The PDK used here is IHP SG13G2 with a modified .lib file: the timing, capacitance and power values were changed, while the .lef, .gds and wire RC files are unchanged. All results below are for the modified .lib, and differ from what the original PDK gives.

## src/rtl/title_pkg.sv

```systemverilog
// Shared types and helpers for the title-text compositor.
package title_pkg;

    typedef enum logic [1:0] {
        HIDDEN   = 2'd0,
        FADE_IN  = 2'd1,
        SHOWN    = 2'd2,
        FADE_OUT = 2'd3
    } fade_state_t;

    localparam int unsigned ALPHA_MAX = 16;

    typedef logic [11:0] rgb12_t;

    // One 4-bit channel: (t*a + b*(16-a)) >> 4, truncating; the sum never exceeds 240.
    function automatic logic [3:0] blend4(input logic [3:0] t,
                                          input logic [3:0] b,
                                          input logic [4:0] a);
        logic [8:0] pt;
        logic [8:0] pb;
        logic [8:0] s;
        pt = 9'(t) * 9'(a);
        pb = 9'(b) * 9'(5'(ALPHA_MAX) - a);
        s  = pt + pb;
        return s[7:4];
    endfunction

endpackage

```

## src/rtl/title_fade_ctrl.sv

```systemverilog
// Frame-synchronous fade controller: HIDDEN/FADE_IN/SHOWN/FADE_OUT FSM, frame divider
// for alpha steps and, when TITLE_BLINK_EN is defined, a blink phase counter in SHOWN.
module title_fade_ctrl
    import title_pkg::*;
#(
    parameter int unsigned FADE_FRAMES  = 2,
    parameter int unsigned BLINK_FRAMES = 30
) (
    input  logic       vga_clk,
    input  logic       reset,
    input  logic       frame_tick,
    input  logic       show,
    output logic [4:0] alpha,
    output logic [4:0] eff_alpha,
    output logic       fade_busy
);

    localparam int unsigned DIV_W = (FADE_FRAMES > 1) ? $clog2(FADE_FRAMES) : 1;
    localparam logic [DIV_W-1:0] DIV_LAST = DIV_W'(FADE_FRAMES - 1);
    localparam logic [4:0] A_MAX = 5'(ALPHA_MAX);

    fade_state_t      state_q, state_d;
    logic [4:0]       alpha_q, alpha_d;
    logic [DIV_W-1:0] div_q, div_d;

    // Next-state: everything moves only on a frame tick; reversals do not step alpha.
    always_comb begin
        state_d = state_q;
        alpha_d = alpha_q;
        div_d   = div_q;
        if (frame_tick) begin
            unique case (state_q)
                HIDDEN: begin
                    div_d = '0;
                    if (show) state_d = FADE_IN;
                end
                FADE_IN: begin
                    if (!show) begin
                        state_d = FADE_OUT;
                    end else if (div_q == DIV_LAST) begin
                        div_d = '0;
                        if (alpha_q < A_MAX) alpha_d = alpha_q + 5'd1;
                        if (alpha_q >= A_MAX - 5'd1) state_d = SHOWN;
                    end else begin
                        div_d = div_q + DIV_W'(1);
                    end
                end
                SHOWN: begin
                    div_d = '0;
                    if (!show) state_d = FADE_OUT;
                end
                FADE_OUT: begin
                    if (show) begin
                        state_d = FADE_IN;
                    end else if (div_q == DIV_LAST) begin
                        div_d = '0;
                        if (alpha_q > 5'd0) alpha_d = alpha_q - 5'd1;
                        if (alpha_q <= 5'd1) state_d = HIDDEN;
                    end else begin
                        div_d = div_q + DIV_W'(1);
                    end
                end
                default: begin
                    state_d = HIDDEN;
                    alpha_d = '0;
                    div_d   = '0;
                end
            endcase
        end
    end

    // State register with synchronous reset.
    always_ff @(posedge vga_clk) begin
        if (reset) begin
            state_q <= HIDDEN;
            alpha_q <= '0;
            div_q   <= '0;
        end else begin
            state_q <= state_d;
            alpha_q <= alpha_d;
            div_q   <= div_d;
        end
    end

    assign alpha     = alpha_q;
    assign fade_busy = (state_q == FADE_IN) || (state_q == FADE_OUT);

`ifdef TITLE_BLINK_EN
    localparam int unsigned BLK_W = (BLINK_FRAMES > 1) ? $clog2(BLINK_FRAMES) : 1;
    localparam logic [BLK_W-1:0] BLK_LAST = BLK_W'(BLINK_FRAMES - 1);

    logic [BLK_W-1:0] blink_cnt_q, blink_cnt_d;
    logic             phase_q, phase_d;

    // Blink counter: runs on ticks that stay in SHOWN, cleared whenever SHOWN is left.
    always_comb begin
        blink_cnt_d = blink_cnt_q;
        phase_d     = phase_q;
        if (state_d != SHOWN) begin
            blink_cnt_d = '0;
            phase_d     = 1'b0;
        end else if (frame_tick && state_q == SHOWN) begin
            if (blink_cnt_q == BLK_LAST) begin
                blink_cnt_d = '0;
                phase_d     = ~phase_q;
            end else begin
                blink_cnt_d = blink_cnt_q + BLK_W'(1);
            end
        end
    end

    // Blink state register.
    always_ff @(posedge vga_clk) begin
        if (reset) begin
            blink_cnt_q <= '0;
            phase_q     <= 1'b0;
        end else begin
            blink_cnt_q <= blink_cnt_d;
            phase_q     <= phase_d;
        end
    end

    // Off phase hides the text without disturbing the reported alpha.
    assign eff_alpha = phase_q ? 5'd0 : alpha_q;
`else
    assign eff_alpha = alpha_q;
`endif

endmodule

```

## src/rtl/title_text_compositor.sv

```systemverilog
// Title-text compositor: windows, colour-keys and alpha-blends the text stream over the
// background stream, two-cycle latency from DrawX/DrawY/blank to the registered RGB outputs.
// Optional blink in SHOWN is enabled by defining TITLE_BLINK_EN.
module title_text_compositor
    import title_pkg::*;
#(
    parameter int unsigned WIN_X0       = 206,
    parameter int unsigned WIN_Y0       = 100,
    parameter int unsigned WIN_W        = 227,
    parameter int unsigned WIN_H        = 35,
    parameter logic [11:0] KEY_COLOR    = 12'hF0F,
    parameter int unsigned FADE_FRAMES  = 2,
    parameter int unsigned BLINK_FRAMES = 30
) (
    input  logic       vga_clk,
    input  logic       reset,
    input  logic [9:0] DrawX,
    input  logic [9:0] DrawY,
    input  logic       blank,
    input  logic [3:0] text_red,
    input  logic [3:0] text_green,
    input  logic [3:0] text_blue,
    input  logic [3:0] bg_red,
    input  logic [3:0] bg_green,
    input  logic [3:0] bg_blue,
    input  logic       show,
    output logic [3:0] red,
    output logic [3:0] green,
    output logic [3:0] blue,
    output logic [4:0] alpha,
    output logic       fade_busy
);

    localparam logic [10:0] X_LO = 11'(WIN_X0);
    localparam logic [10:0] X_HI = 11'(WIN_X0 + WIN_W - 1);
    localparam logic [10:0] Y_LO = 11'(WIN_Y0);
    localparam logic [10:0] Y_HI = 11'(WIN_Y0 + WIN_H - 1);

    logic [9:0] dx_q, dy_q;
    logic       blank_q;
    logic [3:0] red_q, green_q, blue_q;
    logic [3:0] red_d, green_d, blue_d;
    logic       frame_tick;
    logic [4:0] eff_alpha;
    logic       hit;
    logic       keyed;
    rgb12_t     text_px;

    // Undelayed coordinates: the new alpha is in place before pixel (0,0) is blended.
    assign frame_tick = (DrawX == 10'd0) && (DrawY == 10'd0);

    title_fade_ctrl #(
        .FADE_FRAMES (FADE_FRAMES),
        .BLINK_FRAMES(BLINK_FRAMES)
    ) u_fade_ctrl (
        .vga_clk   (vga_clk),
        .reset     (reset),
        .frame_tick(frame_tick),
        .show      (show),
        .alpha     (alpha),
        .eff_alpha (eff_alpha),
        .fade_busy (fade_busy)
    );

    // Delay coordinates and blank one stage to line up with the text/background pixels.
    always_ff @(posedge vga_clk) begin
        if (reset) begin
            dx_q    <= '0;
            dy_q    <= '0;
            blank_q <= 1'b0;
        end else begin
            dx_q    <= DrawX;
            dy_q    <= DrawY;
            blank_q <= blank;
        end
    end

    assign text_px = {text_red, text_green, text_blue};
    assign keyed   = (text_px == KEY_COLOR);
    assign hit     = ({1'b0, dx_q} >= X_LO) && ({1'b0, dx_q} <= X_HI) &&
                     ({1'b0, dy_q} >= Y_LO) && ({1'b0, dy_q} <= Y_HI);

    // Blend datapath: blanking wins, then window/key select background, else mix.
    always_comb begin
        red_d   = 4'd0;
        green_d = 4'd0;
        blue_d  = 4'd0;
        if (blank_q) begin
            if (!hit || keyed) begin
                red_d   = bg_red;
                green_d = bg_green;
                blue_d  = bg_blue;
            end else begin
                red_d   = blend4(text_red,   bg_red,   eff_alpha);
                green_d = blend4(text_green, bg_green, eff_alpha);
                blue_d  = blend4(text_blue,  bg_blue,  eff_alpha);
            end
        end
    end

    // Output register driving the VGA pins.
    always_ff @(posedge vga_clk) begin
        if (reset) begin
            red_q   <= '0;
            green_q <= '0;
            blue_q  <= '0;
        end else begin
            red_q   <= red_d;
            green_q <= green_d;
            blue_q  <= blue_d;
        end
    end

    assign red   = red_q;
    assign green = green_q;
    assign blue  = blue_q;

endmodule

```

## config.mk

```make
export PLATFORM = ihp-sg13g2
export DESIGN_NAME = title_text_compositor
export DESIGN_NICKNAME = d
export VERILOG_FILES = /design/src/rtl/title_pkg.sv /design/src/rtl/title_fade_ctrl.sv /design/src/rtl/title_text_compositor.sv
export SDC_FILE = /design/constraint.sdc
export NUM_CORES = 1
export LEC_CHECK = 0
export ABC_AREA = 1
export BUFFER_PORTS_ARGS = -buffer_cell sg13g2_buf_2
export CAP_MARGIN = 0
export CORE_UTILIZATION = 40
export DETAILED_ROUTE_END_ITERATION = 8
export HOLD_SLACK_MARGIN = 0.1
export LIB_FILES = /design/modified/sg13g2_stdcell_typ_1p20V_25C.lib
export PLACE_DENSITY = 0.67
export SYNTH_ARGS = -nofsm -noshare
export SYNTH_HDL_FRONTEND = slang
export SYNTH_SLANG_ARGS = --single-unit
```

## constraint.sdc

```tcl
create_clock -name vga_clk -period 9.7 [get_ports vga_clk]
set_clock_uncertainty 0.05 [all_clocks]
set_input_delay 1.455 -clock vga_clk [delete_from_list [all_inputs] [get_ports vga_clk]]
set_output_delay 1.455 -clock vga_clk [all_outputs]
set_load 0.05 [all_outputs]
```

## ihp-sg13g2_excerpts/config.mk

```make
# From ihp-sg13g2/config.mk (excerpt)
# A value set with ?= is a default, which the design's own settings replace.
export DONT_USE_CELLS += \
sg13g2_lgcp_1 \
sg13g2_sighold \
sg13g2_slgcp_1 \
sg13g2_dfrbp_2
export MIN_ROUTING_LAYER    ?= Metal2
export MAX_ROUTING_LAYER    ?= Metal5
```

## ihp-sg13g2_excerpts/tech.lef

```lef
# From ihp-sg13g2/lef/sg13g2_tech.lef (excerpt)
LAYER Metal1
  TYPE ROUTING ;
  DIRECTION HORIZONTAL ;
  PITCH 0.42 ;
  WIDTH 0.16 ;
END Metal1
LAYER Metal2
  TYPE ROUTING ;
  DIRECTION VERTICAL ;
  PITCH 0.48 ;
  WIDTH 0.20 ;
END Metal2
LAYER Metal3
  TYPE ROUTING ;
  DIRECTION HORIZONTAL ;
  PITCH 0.42 ;
  WIDTH 0.20 ;
END Metal3
LAYER Metal4
  TYPE ROUTING ;
  DIRECTION VERTICAL ;
  PITCH 0.48 ;
  WIDTH 0.20 ;
END Metal4
LAYER Metal5
  TYPE ROUTING ;
  DIRECTION HORIZONTAL ;
  PITCH 0.42 ;
  WIDTH 0.20 ;
END Metal5
# From ihp-sg13g2/lef/sg13g2_stdcell.lef (excerpt)
SITE CoreSite
  CLASS CORE ;
  SIZE 0.48 BY 3.78 ;
END CoreSite
```

## ihp-sg13g2_excerpts/setRC.tcl

```tcl
# From ihp-sg13g2/setRC.tcl (excerpt)
# Resistance in kohm and capacitance in pF, per um of wire. Final timing uses extracted values instead.
set_layer_rc -layer Metal2 -resistance 2.53519E-03 -capacitance 1.69121E-04
set_layer_rc -layer Metal3 -resistance 1.54329E-03 -capacitance 1.82832E-04
set_layer_rc -layer Metal4 -resistance 6.31424E-04 -capacitance 1.66454E-04
set_layer_rc -layer Metal5 -resistance 6.84051E-04 -capacitance 8.57431E-05
set_wire_rc -signal -resistance 2.07259E-03 -capacitance 1.73072E-04
set_wire_rc -clock -resistance 2.48603E-03 -capacitance 1.44812E-04
```

## ihp-sg13g2_excerpts/modified/cells.lib

```liberty
/* Modified .lib (not the original IHP SG13G2 values) */
/* An excerpt, not the whole library; the values are the modified ones that the flow read. It holds,
   for a selection of cell families, the type with the most total area after synthesis of run 1. It
   also covers part of the worst setup path after layout of run 1. Delay tables are given for some
   arcs of that path, cut to the rows and columns near its slews and loads. Where several tables fit
   an arc's edges, the slowest sets its delay; tables that set no delay on this path are left out.
   The other tables are samples, cut to their first index points. Everything else is left out. */
/* /design/modified/sg13g2_stdcell_typ_1p20V_25C.lib (modified) */
library (sg13g2_stdcell_typ_1p20V_25C) {
  delay_model : table_lookup;
  capacitive_load_unit (1,pf);
  leakage_power_unit : "1pW";
  time_unit : "1ns";
  voltage_unit : "1V";
  nom_voltage : 1.2;
  power_lut_template (POWER_7x7ds1) {
    variable_1 : input_transition_time;
    variable_2 : total_output_net_capacitance;
  }
  lu_table_template (TIMING_DELAY_7x7ds1) {
    variable_1 : input_net_transition;
    variable_2 : total_output_net_capacitance;
  }
  power_lut_template (passive_POWER_7x1ds1) {
    variable_1 : input_transition_time;
  }
  cell (sg13g2_a21oi_1) {
    area : 9.072;
    cell_leakage_power : 188.887;
    pin (Y) {
      direction : "output";
      function : "!((A1*A2)+B1)";
      timing () {
        related_pin : "A2";
        timing_sense : negative_unate;
        timing_type : combinational;
        cell_rise (TIMING_DELAY_7x7ds1) {
          index_1 ("0.0186, 0.0966, 0.174");
          index_2 ("0.001, 0.0234");
          values ( \
            "0.0758248, 0.257302", \
            "0.114712, 0.303099", \
            "0.138188, 0.341517" \
          );
        }
      }
    }
    pin (A1) {
      direction : "input";
      capacitance : 0.00349615;
    }
    pin (A2) {
      direction : "input";
      capacitance : 0.00353741;
    }
    pin (B1) {
      direction : "input";
      capacitance : 0.00333882;
    }
  }
  cell (sg13g2_and2_1) {
    area : 9.072;
    cell_leakage_power : 213.296;
    pin (X) {
      direction : "output";
      function : "(A*B)";
      timing () {
        related_pin : "A";
        timing_sense : positive_unate;
        timing_type : combinational;
        cell_rise (TIMING_DELAY_7x7ds1) {
          index_1 ("0.0186, 0.0966");
          index_2 ("0.001, 0.0234");
          values ( \
            "0.0855238, 0.174256", \
            "0.127048, 0.217036" \
          );
        }
      }
    }
    pin (A) {
      direction : "input";
      capacitance : 0.00322905;
    }
    pin (B) {
      direction : "input";
      capacitance : 0.00322087;
    }
  }
  cell (sg13g2_buf_1) {
    area : 7.2576;
    pin (X) {
      direction : "output";
      function : "A";
      timing () {
        related_pin : "A";
        timing_sense : positive_unate;
        timing_type : combinational;
        cell_rise (TIMING_DELAY_7x7ds1) {
          index_1 ("0.174, 0.3294, 0.6408");
          index_2 ("0.039, 0.0648");
          values ( \
            "0.30651, 0.409379", \
            "0.352046, 0.45445", \
            "0.417727, 0.520001" \
          );
        }
      }
    }
    pin (A) {
      direction : "input";
      capacitance : 0.00226339;
    }
  }
  cell (sg13g2_buf_16) {
    area : 45.36;
    cell_leakage_power : 2008.82;
    pin (X) {
      direction : "output";
      function : "A";
    }
    pin (A) {
      direction : "input";
      capacitance : 0.0170499;
    }
  }
  cell (sg13g2_dfrbpq_1) {
    area : 48.9888;
    cell_leakage_power : 1072.08;
    pin (Q) {
      direction : "output";
      function : "IQ";
      timing () {
        related_pin : "CLK";
        timing_sense : non_unate;
        timing_type : rising_edge;
        cell_fall (TIMING_DELAY_7x7ds1) {
          index_1 ("0.0186, 0.0966");
          index_2 ("0.001, 0.0234");
          values ( \
            "0.293141, 0.397324", \
            "0.364599, 0.469021" \
          );
        }
      }
    }
    pin (CLK) {
      direction : "input";
      capacitance : 0.00365598;
      internal_power () {
        rise_power (passive_POWER_7x1ds1) {
          index_1 ("0.0186, 0.0966, 0.174");
          values ( \
            "0.0135876, 0.0131124, 0.0131449" \
          );
        }
      }
    }
    pin (D) {
      direction : "input";
      capacitance : 0.0018739;
    }
    pin (RESET_B) {
      direction : "input";
      capacitance : 0.00671439;
    }
    ff (IQ,IQN) {
      clear : "RESET_B'";
      clocked_on : "CLK";
      next_state : "D";
    }
  }
  cell (sg13g2_inv_1) {
    area : 5.4432;
    cell_leakage_power : 76.8639;
    pin (Y) {
      direction : "output";
      function : "!(A)";
      timing () {
        related_pin : "A";
        timing_sense : negative_unate;
        timing_type : combinational;
        cell_rise (TIMING_DELAY_7x7ds1) {
          index_1 ("0.0186, 0.0966, 0.174");
          index_2 ("0.001, 0.0234, 0.039");
          values ( \
            "0.0222099, 0.0916887, 0.138388", \
            "0.0430201, 0.137569, 0.186129", \
            "0.053416, 0.173912, 0.228136" \
          );
        }
      }
    }
    pin (A) {
      direction : "input";
      capacitance : 0.00298215;
    }
  }
  cell (sg13g2_nand2_1) {
    area : 7.2576;
    cell_leakage_power : 138.93;
    pin (Y) {
      direction : "output";
      function : "!(A*B)";
      timing () {
        related_pin : "A";
        timing_sense : negative_unate;
        timing_type : combinational;
        cell_rise (TIMING_DELAY_7x7ds1) {
          index_1 ("0.0186, 0.0966, 0.174");
          index_2 ("0.001, 0.0234, 0.039");
          values ( \
            "0.0395293, 0.151137, 0.226367", \
            "0.0760477, 0.225353, 0.303266", \
            "0.094272, 0.284156, 0.371375" \
          );
        }
      }
    }
    pin (A) {
      direction : "input";
      capacitance : 0.00383829;
    }
    pin (B) {
      direction : "input";
      capacitance : 0.0039609;
    }
  }
  cell (sg13g2_nor2_1) {
    area : 7.2576;
    cell_leakage_power : 129.361;
    pin (Y) {
      direction : "output";
      function : "!(A+B)";
      internal_power () {
        related_pin : "B";
        rise_power (POWER_7x7ds1) {
          index_1 ("0.0186, 0.0966");
          index_2 ("0.001, 0.0234, 0.039");
          values ( \
            "0.0033279, 0.00395035, 0.00395408", \
            "0.00320362, 0.00357298, 0.0036259" \
          );
        }
      }
    }
    pin (A) {
      direction : "input";
      capacitance : 0.00374004;
    }
    pin (B) {
      direction : "input";
      capacitance : 0.00359044;
    }
  }
  cell (sg13g2_nor3_2) {
    area : 16.3296;
    pin (Y) {
      direction : "output";
      function : "!(A+B+C)";
      timing () {
        related_pin : "B";
        timing_sense : negative_unate;
        timing_type : combinational;
        cell_rise (TIMING_DELAY_7x7ds1) {
          index_1 ("0.174, 0.3294");
          index_2 ("0.001, 0.0468");
          values ( \
            "0.148441, 0.464285", \
            "0.174198, 0.535787" \
          );
        }
      }
    }
    pin (A) {
      direction : "input";
      capacitance : 0.00708442;
    }
    pin (B) {
      direction : "input";
      capacitance : 0.00707471;
    }
    pin (C) {
      direction : "input";
      capacitance : 0.00685338;
    }
  }
  cell (sg13g2_o21ai_1) {
    area : 9.072;
    cell_leakage_power : 259.612;
    pin (Y) {
      direction : "output";
      function : "!((A1+A2)*B1)";
      timing () {
        related_pin : "A1";
        timing_sense : negative_unate;
        timing_type : combinational;
        cell_rise (TIMING_DELAY_7x7ds1) {
          index_1 ("0.0186, 0.0966");
          index_2 ("0.001, 0.0234, 0.039");
          values ( \
            "0.0835519, 0.279534, 0.41373", \
            "0.119185, 0.32004, 0.45459" \
          );
        }
      }
    }
    pin (A1) {
      direction : "input";
      capacitance : 0.00377614;
    }
    pin (A2) {
      direction : "input";
      capacitance : 0.00374147;
    }
    pin (B1) {
      direction : "input";
      capacitance : 0.00359479;
    }
  }
  cell (sg13g2_or3_1) {
    area : 12.7008;
    cell_leakage_power : 254.819;
    pin (X) {
      direction : "output";
      function : "(A+B+C)";
      timing () {
        related_pin : "A";
        timing_sense : positive_unate;
        timing_type : combinational;
        cell_rise (TIMING_DELAY_7x7ds1) {
          index_1 ("0.0186, 0.0966");
          index_2 ("0.001, 0.0234");
          values ( \
            "0.100708, 0.206227", \
            "0.16449, 0.270624" \
          );
        }
      }
    }
    pin (A) {
      direction : "input";
      capacitance : 0.00324279;
    }
    pin (B) {
      direction : "input";
      capacitance : 0.00315954;
    }
    pin (C) {
      direction : "input";
      capacitance : 0.00300385;
    }
  }
  cell (sg13g2_tiehi) {
    area : 7.2576;
    cell_leakage_power : 116.713;
    pin (L_HI) {
      direction : "output";
      function : "1";
    }
  }
  cell (sg13g2_xnor2_1) {
    area : 14.5152;
    cell_leakage_power : 245.406;
    pin (Y) {
      direction : "output";
      function : "!(A^B)";
      timing () {
        related_pin : "B";
        timing_sense : positive_unate;
        timing_type : combinational;
        when : "A";
        cell_rise (TIMING_DELAY_7x7ds1) {
          index_1 ("0.0966, 0.174, 0.3294");
          index_2 ("0.001, 0.0234, 0.039, 0.0648");
          values ( \
            "0.13043, 0.219261, 0.275428, 0.367936", \
            "0.158183, 0.248175, 0.304612, 0.397167", \
            "0.197383, 0.290622, 0.346787, 0.439173" \
          );
        }
      }
      timing () {
        related_pin : "B";
        timing_sense : non_unate;
        timing_type : combinational;
        cell_rise (TIMING_DELAY_7x7ds1) {
          index_1 ("0.0966, 0.174, 0.3294, 0.6408");
          index_2 ("0.001, 0.0234, 0.039, 0.0648");
          values ( \
            "0.0980708, 0.28109, 0.398497, 0.591861", \
            "0.121143, 0.325646, 0.444313, 0.637697", \
            "0.15237, 0.403647, 0.533268, 0.732095", \
            "0.194783, 0.523207, 0.681594, 0.90685" \
          );
        }
      }
      internal_power () {
        related_pin : "B";
        rise_power (POWER_7x7ds1) {
          index_1 ("0.0186, 0.0966");
          index_2 ("0.001, 0.0234");
          values ( \
            "0.0105797, 0.0105357", \
            "0.0101312, 0.0103409" \
          );
        }
      }
    }
    pin (A) {
      direction : "input";
      capacitance : 0.00646506;
    }
    pin (B) {
      direction : "input";
      capacitance : 0.00585156;
    }
  }
}
```

Results with the modified .lib:
# ---- The excerpt's cells in the synthesized netlist of run 1
# cell_type n area_um2
set synth_cell_usage {}
lappend synth_cell_usage {xnor2_1 152 2206.3}
lappend synth_cell_usage {dfrbpq_1 41 2008.5}
lappend synth_cell_usage {nor2_1 124 899.9}
lappend synth_cell_usage {a21oi_1 70 635.0}
lappend synth_cell_usage {nand2_1 78 566.1}
lappend synth_cell_usage {inv_1 89 484.4}
lappend synth_cell_usage {o21ai_1 52 471.7}
lappend synth_cell_usage {buf_16 3 136.1}
lappend synth_cell_usage {and2_1 11 99.8}
lappend synth_cell_usage {buf_1 13 94.3}
lappend synth_cell_usage {nor3_2 2 32.7}
lappend synth_cell_usage {or3_1 1 12.7}
lappend synth_cell_usage {tiehi 1 7.3}
lappend synth_cell_usage {{other types (19)} 207 2338.4}
lappend synth_cell_usage {{all cells} 844 9993.4}

# ---- Cell delays on the worst setup path of the routed design of run 1
# Loads are pin plus wire capacitance. Wire resistance can move a delay away from a plain table lookup.
dict set report layout_path_start {
  kind {register to register}
  launch_clk_at_ns 0.2758
}
# cell_type arc edges input_wire_delay_ns input_transition_ns fanout load_pF cell_delay_ns t_out_ns
set layout_arcs {}
lappend layout_arcs {dfrbpq_1 {CLK to Q} {rise to fall} 0.0000 0.0461 5 0.0202 0.4074 0.6833}
lappend layout_arcs {buf_1 {A to X} {fall to fall} 0.0002 0.1322 7 0.0570 0.3239 1.0073}
lappend layout_arcs {nor3_2 {B to Y} {fall to rise} 0.0011 0.2583 3 0.0177 0.2866 1.2950}
lappend layout_arcs {xnor2_1 {B to Y} {rise to rise} 0.0002 0.2454 8 0.0526 0.5878 1.8829}
lappend layout_arcs {buf_1 {A to X} {rise to rise} 0.0004 0.5975 8 0.0424 0.4215 2.3049}
lappend layout_arcs {nor2_1 {B to Y} {rise to fall} 0.0006 0.2571 3 0.0174 0.2140 2.5195}
lappend layout_arcs {xnor2_1 {A to Y} {fall to rise} 0.0001 0.1634 2 0.0137 0.2335 2.7531}
lappend layout_arcs {xnor2_1 {B to Y} {rise to rise} 0.0003 0.2219 2 0.0116 0.2339 2.9873}
lappend layout_arcs {xnor2_1 {B to Y} {rise to rise} 0.0001 0.1944 2 0.0114 0.2230 3.2104}
lappend layout_arcs {xnor2_1 {B to Y} {rise to rise} 0.0001 0.1846 2 0.0117 0.2221 3.4326}
lappend layout_arcs {xnor2_1 {B to Y} {rise to rise} 0.0001 0.1910 2 0.0118 0.2251 3.6577}
lappend layout_arcs {xnor2_1 {B to Y} {rise to rise} 0.0001 0.1872 2 0.0110 0.2164 3.8742}
lappend layout_arcs {xnor2_1 {B to Y} {rise to rise} 0.0001 0.1786 2 0.0106 0.2102 4.0845}
lappend layout_arcs {xnor2_1 {B to Y} {rise to rise} 0.0001 0.1733 3 0.0184 0.2794 4.3640}
lappend layout_arcs {a21oi_1 {A1 to Y} {rise to fall} 0.0003 0.2496 1 0.0048 0.1701 4.5344}
lappend layout_arcs {a21oi_1 {A2 to Y} {fall to rise} 0.0000 0.1169 1 0.0102 0.1994 4.7338}
lappend layout_arcs {xnor2_1 {B to Y} {rise to rise} 0.0002 0.1562 1 0.0044 0.1653 4.8992}
lappend layout_arcs {a21oi_1 {A1 to Y} {rise to fall} 0.0000 0.1125 1 0.0025 0.1102 5.0095}
dict set report layout_path_end {
  arrival_time_ns 5.0095
  required_ns 9.6752
  path_slack_ns 4.6658
}

Results with the modified .lib:
==> results by group, run 1 <==
Global route
  – Metal4 Use GR: 0.347%
  – Global-route wire length before repair: 31.9 mm
  – Top Usage Layer GRT: Metal2
  – GRT Total Usage: 7.38%
  – Pin count of the biggest net entering global routing: 9
  – Grt Metal3 use: 11.7%
  – Total grt overflow: 0
  – Vias in the first global route: 5350
  – Grt Metal2 use: 18.1%
  – Initial antenna violation count: 0

Setup path
  – Critical Path RT: 9680 ps
  – Setup Crit Path Kind: reg -> reg
  – Reg2Reg Setup Slack: 4670 ps
  – CP Capture Type: flop
  – Arrival @ worst endpoint: 5010 ps
  – R2R cell count: 17
  – Crit start category: flop
  – Max FO, Critical Path: 8
  – Reg2reg start: u_fade_ctrl.alpha[1]
  – Reg2reg end: red[3]

Placement
  – Routability Congestion: 0.497
  – Placed cell area: 10600 um^2
  – Dpl cells: 945
  – Port Buf Inserts: 65
  – Dpl hpwl: 16.5 mm
  – Post-Place Setup Slack: 4570 ps

Timing
  – RSZ-0062 raised after global routing: no
  – Minimum clock period: 5030 ps
  – Pins over their fanout limit: 0
  – Period utilisation layout: 51.9%
  – Final setup viols: 0
  – F_max: 199 MHz
  – Relative slew slack: 76.2%
  – Worst hold slack: 596 ps
  – Slew Viols, Final: 0
  – Post-route setup slack: 4670 ps
  – Final Hold Fails: 0
  – Worst-Margin Slew: 597 ps
  – Setup TNS: 0 ps

Detailed routing
  – Drt wl/cell: 20.8 um
  – Routed wire length: 20.0 mm
  – DRT antenna net count: 0
  – Number of remaining DRC errors: 0
  – Drt pass-1 iters: 4
  – First-iteration detailed-routing DRC count: 263
  – Via count: 5346
  – Post-DR vias/cell: 5.56

Clocking
  – Post-CTS setup buffers: 0
  – Clk buf depth: 2
  – CTS root buf: buf_8
  – CTS tree: built
  – CTS Hold Buffers Added: 0
  – CTS sink count: 41
  – Worst skew pair latency: 280 ps
  – Cts bufs inserted: 9
  – Worst-path clk slew: 50 ps
  – H-tree depth: 3
  – Gates resized, CTS repair: 0

Hold path
  – Hold Crit Class: reg -> reg
  – Hold Path Cell Cnt: 2
  – Hold wc startpoint: u_fade_ctrl.alpha[3]
  – Hold path endpoint: u_fade_ctrl.alpha[3]

Yosys
  – Synth Instances: 844
  – Synthesized area per cell: 11.8 um^2
  – Register area share after synthesis: 20.1%
  – FF+latch count, synth: 41
  – Yosys cell types: 32
  – Synth Flop Type: dfrbpq_1
  – Mapped cell area: 9990 um^2
  – Warnings, synthesis: 1

Floorplan
  – Tapcells: 0
  – Row count: 41
  – Die W: 193 um
  – Die Span Y: 193 um
  – Initial Util: 41.0%
  – Die area: 37300 um^2
  – I/O pin count: 66
  – Core Area: 24400 um^2

Cells and area
  – Nets: 1004
  – Share of cells above drive strength 1: 11.0%
  – Fin cells: 961
  – Highest-count cells in the layout ignoring fill and taps: xnor2_1, nor2_1, inv_1, nand2_1, a21oi_1
  – Commonest non-fill, non-tap cell in the layout: xnor2_1
  – Synth-to-Final Area Change: 9.60%
  – Util after Layout: 44.9%
  – Antenna cells: 0
  – Post-route cell area: 11000 um^2

Power
  – Overall power: 0.537 mW
  – Max IR drop VDD: 1.05 mV
  – Pwr Density: 49.0 nW/um^2
  – Leakage Power: 1680 nW

Run status
  – Run status: finished, final reports clean

Job
  – Max cap viols: 0
## worst max-delay path, cell delays in order (launching register included)
cell and delay, ps:
dfrbpq_1 410, buf_1 320, nor3_2 290, xnor2_1 590, buf_1 420, nor2_1 210, xnor2_1 230, xnor2_1 230
xnor2_1 220, xnor2_1 220, xnor2_1 230, xnor2_1 220, xnor2_1 210, xnor2_1 280, a21oi_1 170, a21oi_1 200
xnor2_1 170, a21oi_1 110
## synth_stat cells, types with 2 or more instances
master    count  area (um^2)
nor3_1       19          172
inv_4         2         21.8
xnor2_1     152         2210
xor2_1       44          639
inv_1        89          484
nand2b_1      9         81.6
a221oi_1      2         29.0
nor2_2       13          142
inv_2         4         29.0
buf_16        3          136
and2_1       11         99.8
nor4_1       11          120
o21ai_1      52          472
nand3_1       8         72.6
buf_2         2         18.1
a22oi_1       9         97.6
buf_4         3         43.5
nand2_1      78          566
a21oi_2       3         43.5
nor3_2        2         32.7
a21oi_1      70          635
dfrbpq_1     41         2010
a21o_1       12          152
nor2_1      124          900
buf_8         4         94.3
nor2b_1      59          535
buf_1        13         94.3
## sequential cells by signal (all words and copies together), names as in the netlist
signal               flops
dx_q                    10
u_fade_ctrl.state_q      2
blue                     4
blank_q                  1
dy_q                    10
green                    4
u_fade_ctrl.alpha        5
red                      4
u_fade_ctrl.div_q        1
## power by group
part           internal, mW  switching, mW  total (mW)
logic                0.0244         0.0291      0.0537
registers             0.287        0.00151       0.288
clock network         0.134         0.0589       0.194
## cells by family (layout without fill, tap and decap cells)
group | count (synthesis) | in the layout | synth area share (%)
buffers and inverters | 120 | 197 | 9.22
XOR/XNOR | 196 | 196 | 28.5
AO/OA/AOI/OAI | 148 | 148 | 14.3
other | 1 | 41 | 0.0726
flip-flops | 41 | 41 | 20.1
AND/OR/NAND/NOR | 338 | 338 | 27.8
## routing by layer
metal,routed length (um),vias up,part of all wire (%)
Metal1,-,2874,-
Metal2,10600,2356,53
Metal3,8630,114,43
Metal4,807,2,4.0
Metal5,12,-,0.060
## cell type report
cell class | instances | area (um^2)
tie cells | 41 | 298
flip-flops and latches | 41 | 2010
fillers | 1585 | 13400
repair buffers | 86 | 742
clock buffers | 16 | 314
inverters | 95 | 535
multi-input cells | 682 | 7060
## how the worst max path moves through the flow
stage                         startpoint  endpoint  slack, ps  depth (start not counted)
floorplan                     bg_blue[1]   blue[3]       5130                         18
global placement             bg_green[2]  green[3]       4620                         17
detailed placement           bg_green[2]  green[2]       4570                         17
CTS                 u_fade_ctrl.alpha[1]    red[3]       4690                         17
global route        u_fade_ctrl.alpha[1]    red[3]       4180                         17
finish              u_fade_ctrl.alpha[1]    red[3]       4670                         17
No activity file was read; power rests on OpenSTA's default activity.
==> run 2: changes to the inputs <==
==> constraint.sdc (replaced) <==
create_clock -name vga_clk -period 5 [get_ports vga_clk]
set_clock_uncertainty 0.05 [all_clocks]
set_input_delay 0.75 -clock vga_clk [delete_from_list [all_inputs] [get_ports vga_clk]]
set_output_delay 0.75 -clock vga_clk [all_outputs]
set_load 0.05 [all_outputs]
Results with the modified .lib:
==> run 2 against run 1 <==
Compared with the run above: utilization increased by 0.30 points; worst hold slack got worse by 1.1 ps; via count decreased by 1.6%; total power increased by 94%; combinational power increased by 94%; global-route usage increased by 0.13 points; highest routed layer unchanged.
==> results by group, run 2 (synthesized netlist as in run 1, its figures left out) <==
Run status
  – Run status: finished, final reports clean

Placement
  – Routability Congestion: 0.502
  – Port Buf Inserts: 65
  – Dpl hpwl: 16.8 mm
  – Dpl cells: 950
  – Placed cell area: 10700 um^2

Timing
  – Final Hold Fails: 0
  – F_max: 218 MHz
  – Minimum clock period: 4580 ps
  – Final setup viols: 0
  – Relative slew slack: 67.1%
  – Worst-Margin Slew: 825 ps
  – RSZ-0062 raised after global routing: no
  – Period utilisation layout: 91.7%
  – Slew Viols, Final: 0
  – Pins over their fanout limit: 0
  – Setup TNS: 0 ps

Power
  – Pwr Density: 94.2 nW/um^2
  – Overall power: 1.04 mW
  – Max IR drop VDD: 2.09 mV
  – Leakage Power: 1680 nW

Detailed routing
  – First-iteration detailed-routing DRC count: 218
  – Routed wire length: 20.3 mm
  – Number of remaining DRC errors: 0
  – Metal3 WL post-DR: 8.53 mm
  – Drt pass-1 iters: 4
  – Via count: 5262
  – DRT Metal2 WL: 10.9 mm
  – DRT antenna net count: 0
  – Metal4 WL post-DR: 743 um
  – Drt wl/cell: 20.9 um
  – Post-DR vias/cell: 5.42

Clocking
  – CTS tree: built
  – CTS root buf: buf_8
  – Cts bufs inserted: 9
  – H-tree depth: 3
  – Clk buf depth: 2
  – CTS sink count: 41
  – Worst-path clk slew: 50 ps
  – Worst skew pair latency: 280 ps

Job
  – Max cap viols: 0

Cells and area
  – Fin cells: 970
  – Nets: 1013
  – Share of cells above drive strength 1: 11.3%
  – Highest-count cells in the layout ignoring fill and taps: xnor2_1, nor2_1, inv_1, nand2_1, a21oi_1
  – Commonest non-fill, non-tap cell in the layout: xnor2_1
  – Post-route cell area: 11000 um^2
  – Antenna cells: 0
  – Synth-to-Final Area Change: 10.3%

Global route
  – Vias in the first global route: 5300
  – Total grt overflow: 0
  – Global-route wire length before repair: 32.2 mm
  – Initial antenna violation count: 0
  – GRT Total Usage: 7.50%
  – Pin count of the biggest net entering global routing: 9

Floorplan
  – Die area: 37300 um^2
  – Die Span Y: 193 um
  – I/O pin count: 66
  – Tapcells: 0
  – Die W: 193 um
  – Row count: 41
  – Initial Util: 41.0%
  – Core Area: 24400 um^2

Setup path
  – Arrival @ worst endpoint: 4560 ps
  – Setup Crit Path Kind: reg -> reg
  – Critical Path RT: 4970 ps
  – Crit start category: flop
  – CP Capture Type: flop
  – Max FO, Critical Path: 8

Hold path
  – Hold Crit Class: reg -> reg
## run 2: cell types whose count changed in the layout (fill, tap and decap cells not counted), sizes merged
cell / delta
buf: +9
## run 2: cell type report
class                      instances  area (um^2)
timing repair buffer              95          815
multi-input combinational        682         7060
sequential                        41         2010
tie                               41          298
clock buffer                      16          314
fill                            1589        13400
inverter                          95          535
## run 2: power breakdown
group          switching [mW]  total (mW)  internal, mW
combinational          0.0566       0.104        0.0477
clock                   0.113       0.375         0.260
sequential            0.00281       0.560         0.557
## run 2: metrics by stage
step / worst slack, ps / hold slack, ps / utilization [%]
floorplan: 666 / 527 / -
global placement: 404 / 571 / 43.8
detailed placement: 286 / 577 / 43.8
CTS: 276 / 602 / 45.0
global route: 1.92 / 625 / 45.2
finish: 415 / 595 / 45.2
## run 2: worst paths after layout
kind              cells past startpoint  slack (ps)            startpoint           endpoint
hold reg to reg                       2         600     u_fade_ctrl.div_q  u_fade_ctrl.div_q
setup reg to reg                     17         420  u_fade_ctrl.alpha[1]           green[3]
setup / recovery                     17         420  u_fade_ctrl.alpha[1]           green[3]
hold / removal                        2         600     u_fade_ctrl.div_q  u_fade_ctrl.div_q
## run 2: timing repair
action,4_1_cts,5_1_grt
endpoints found under the setup margin,0,6
setup buffers,0,4
gates resized for setup,0,3
hold buffers,0,0
## run 2: worst max-delay path, cell delays in order, from the launching register on
cell	delay [ps]
dfrbpq_1	590
xnor2_1	260
buf_2	200
nor2_1	260
xnor2_1	270
xnor2_1	270
xnor2_1	250
xnor2_1	250
xnor2_1	230
xnor2_1	230
xor2_1	250
xor2_1	220
nand2_1	270
a21oi_2	170
o21ai_1	160
a21oi_1	160
xnor2_1	160
a21oi_1	110
## run 2: routing by layer
metal / GRT usage, % / vias to the layer above / part of all wire (%)
Metal1: - / 2901 / -
Metal2: 18.8 / 2262 / 54
Metal3: 11.9 / 93 / 42
Metal4: 0.0956 / 6 / 3.7
Metal5: 0 / - / 0.27
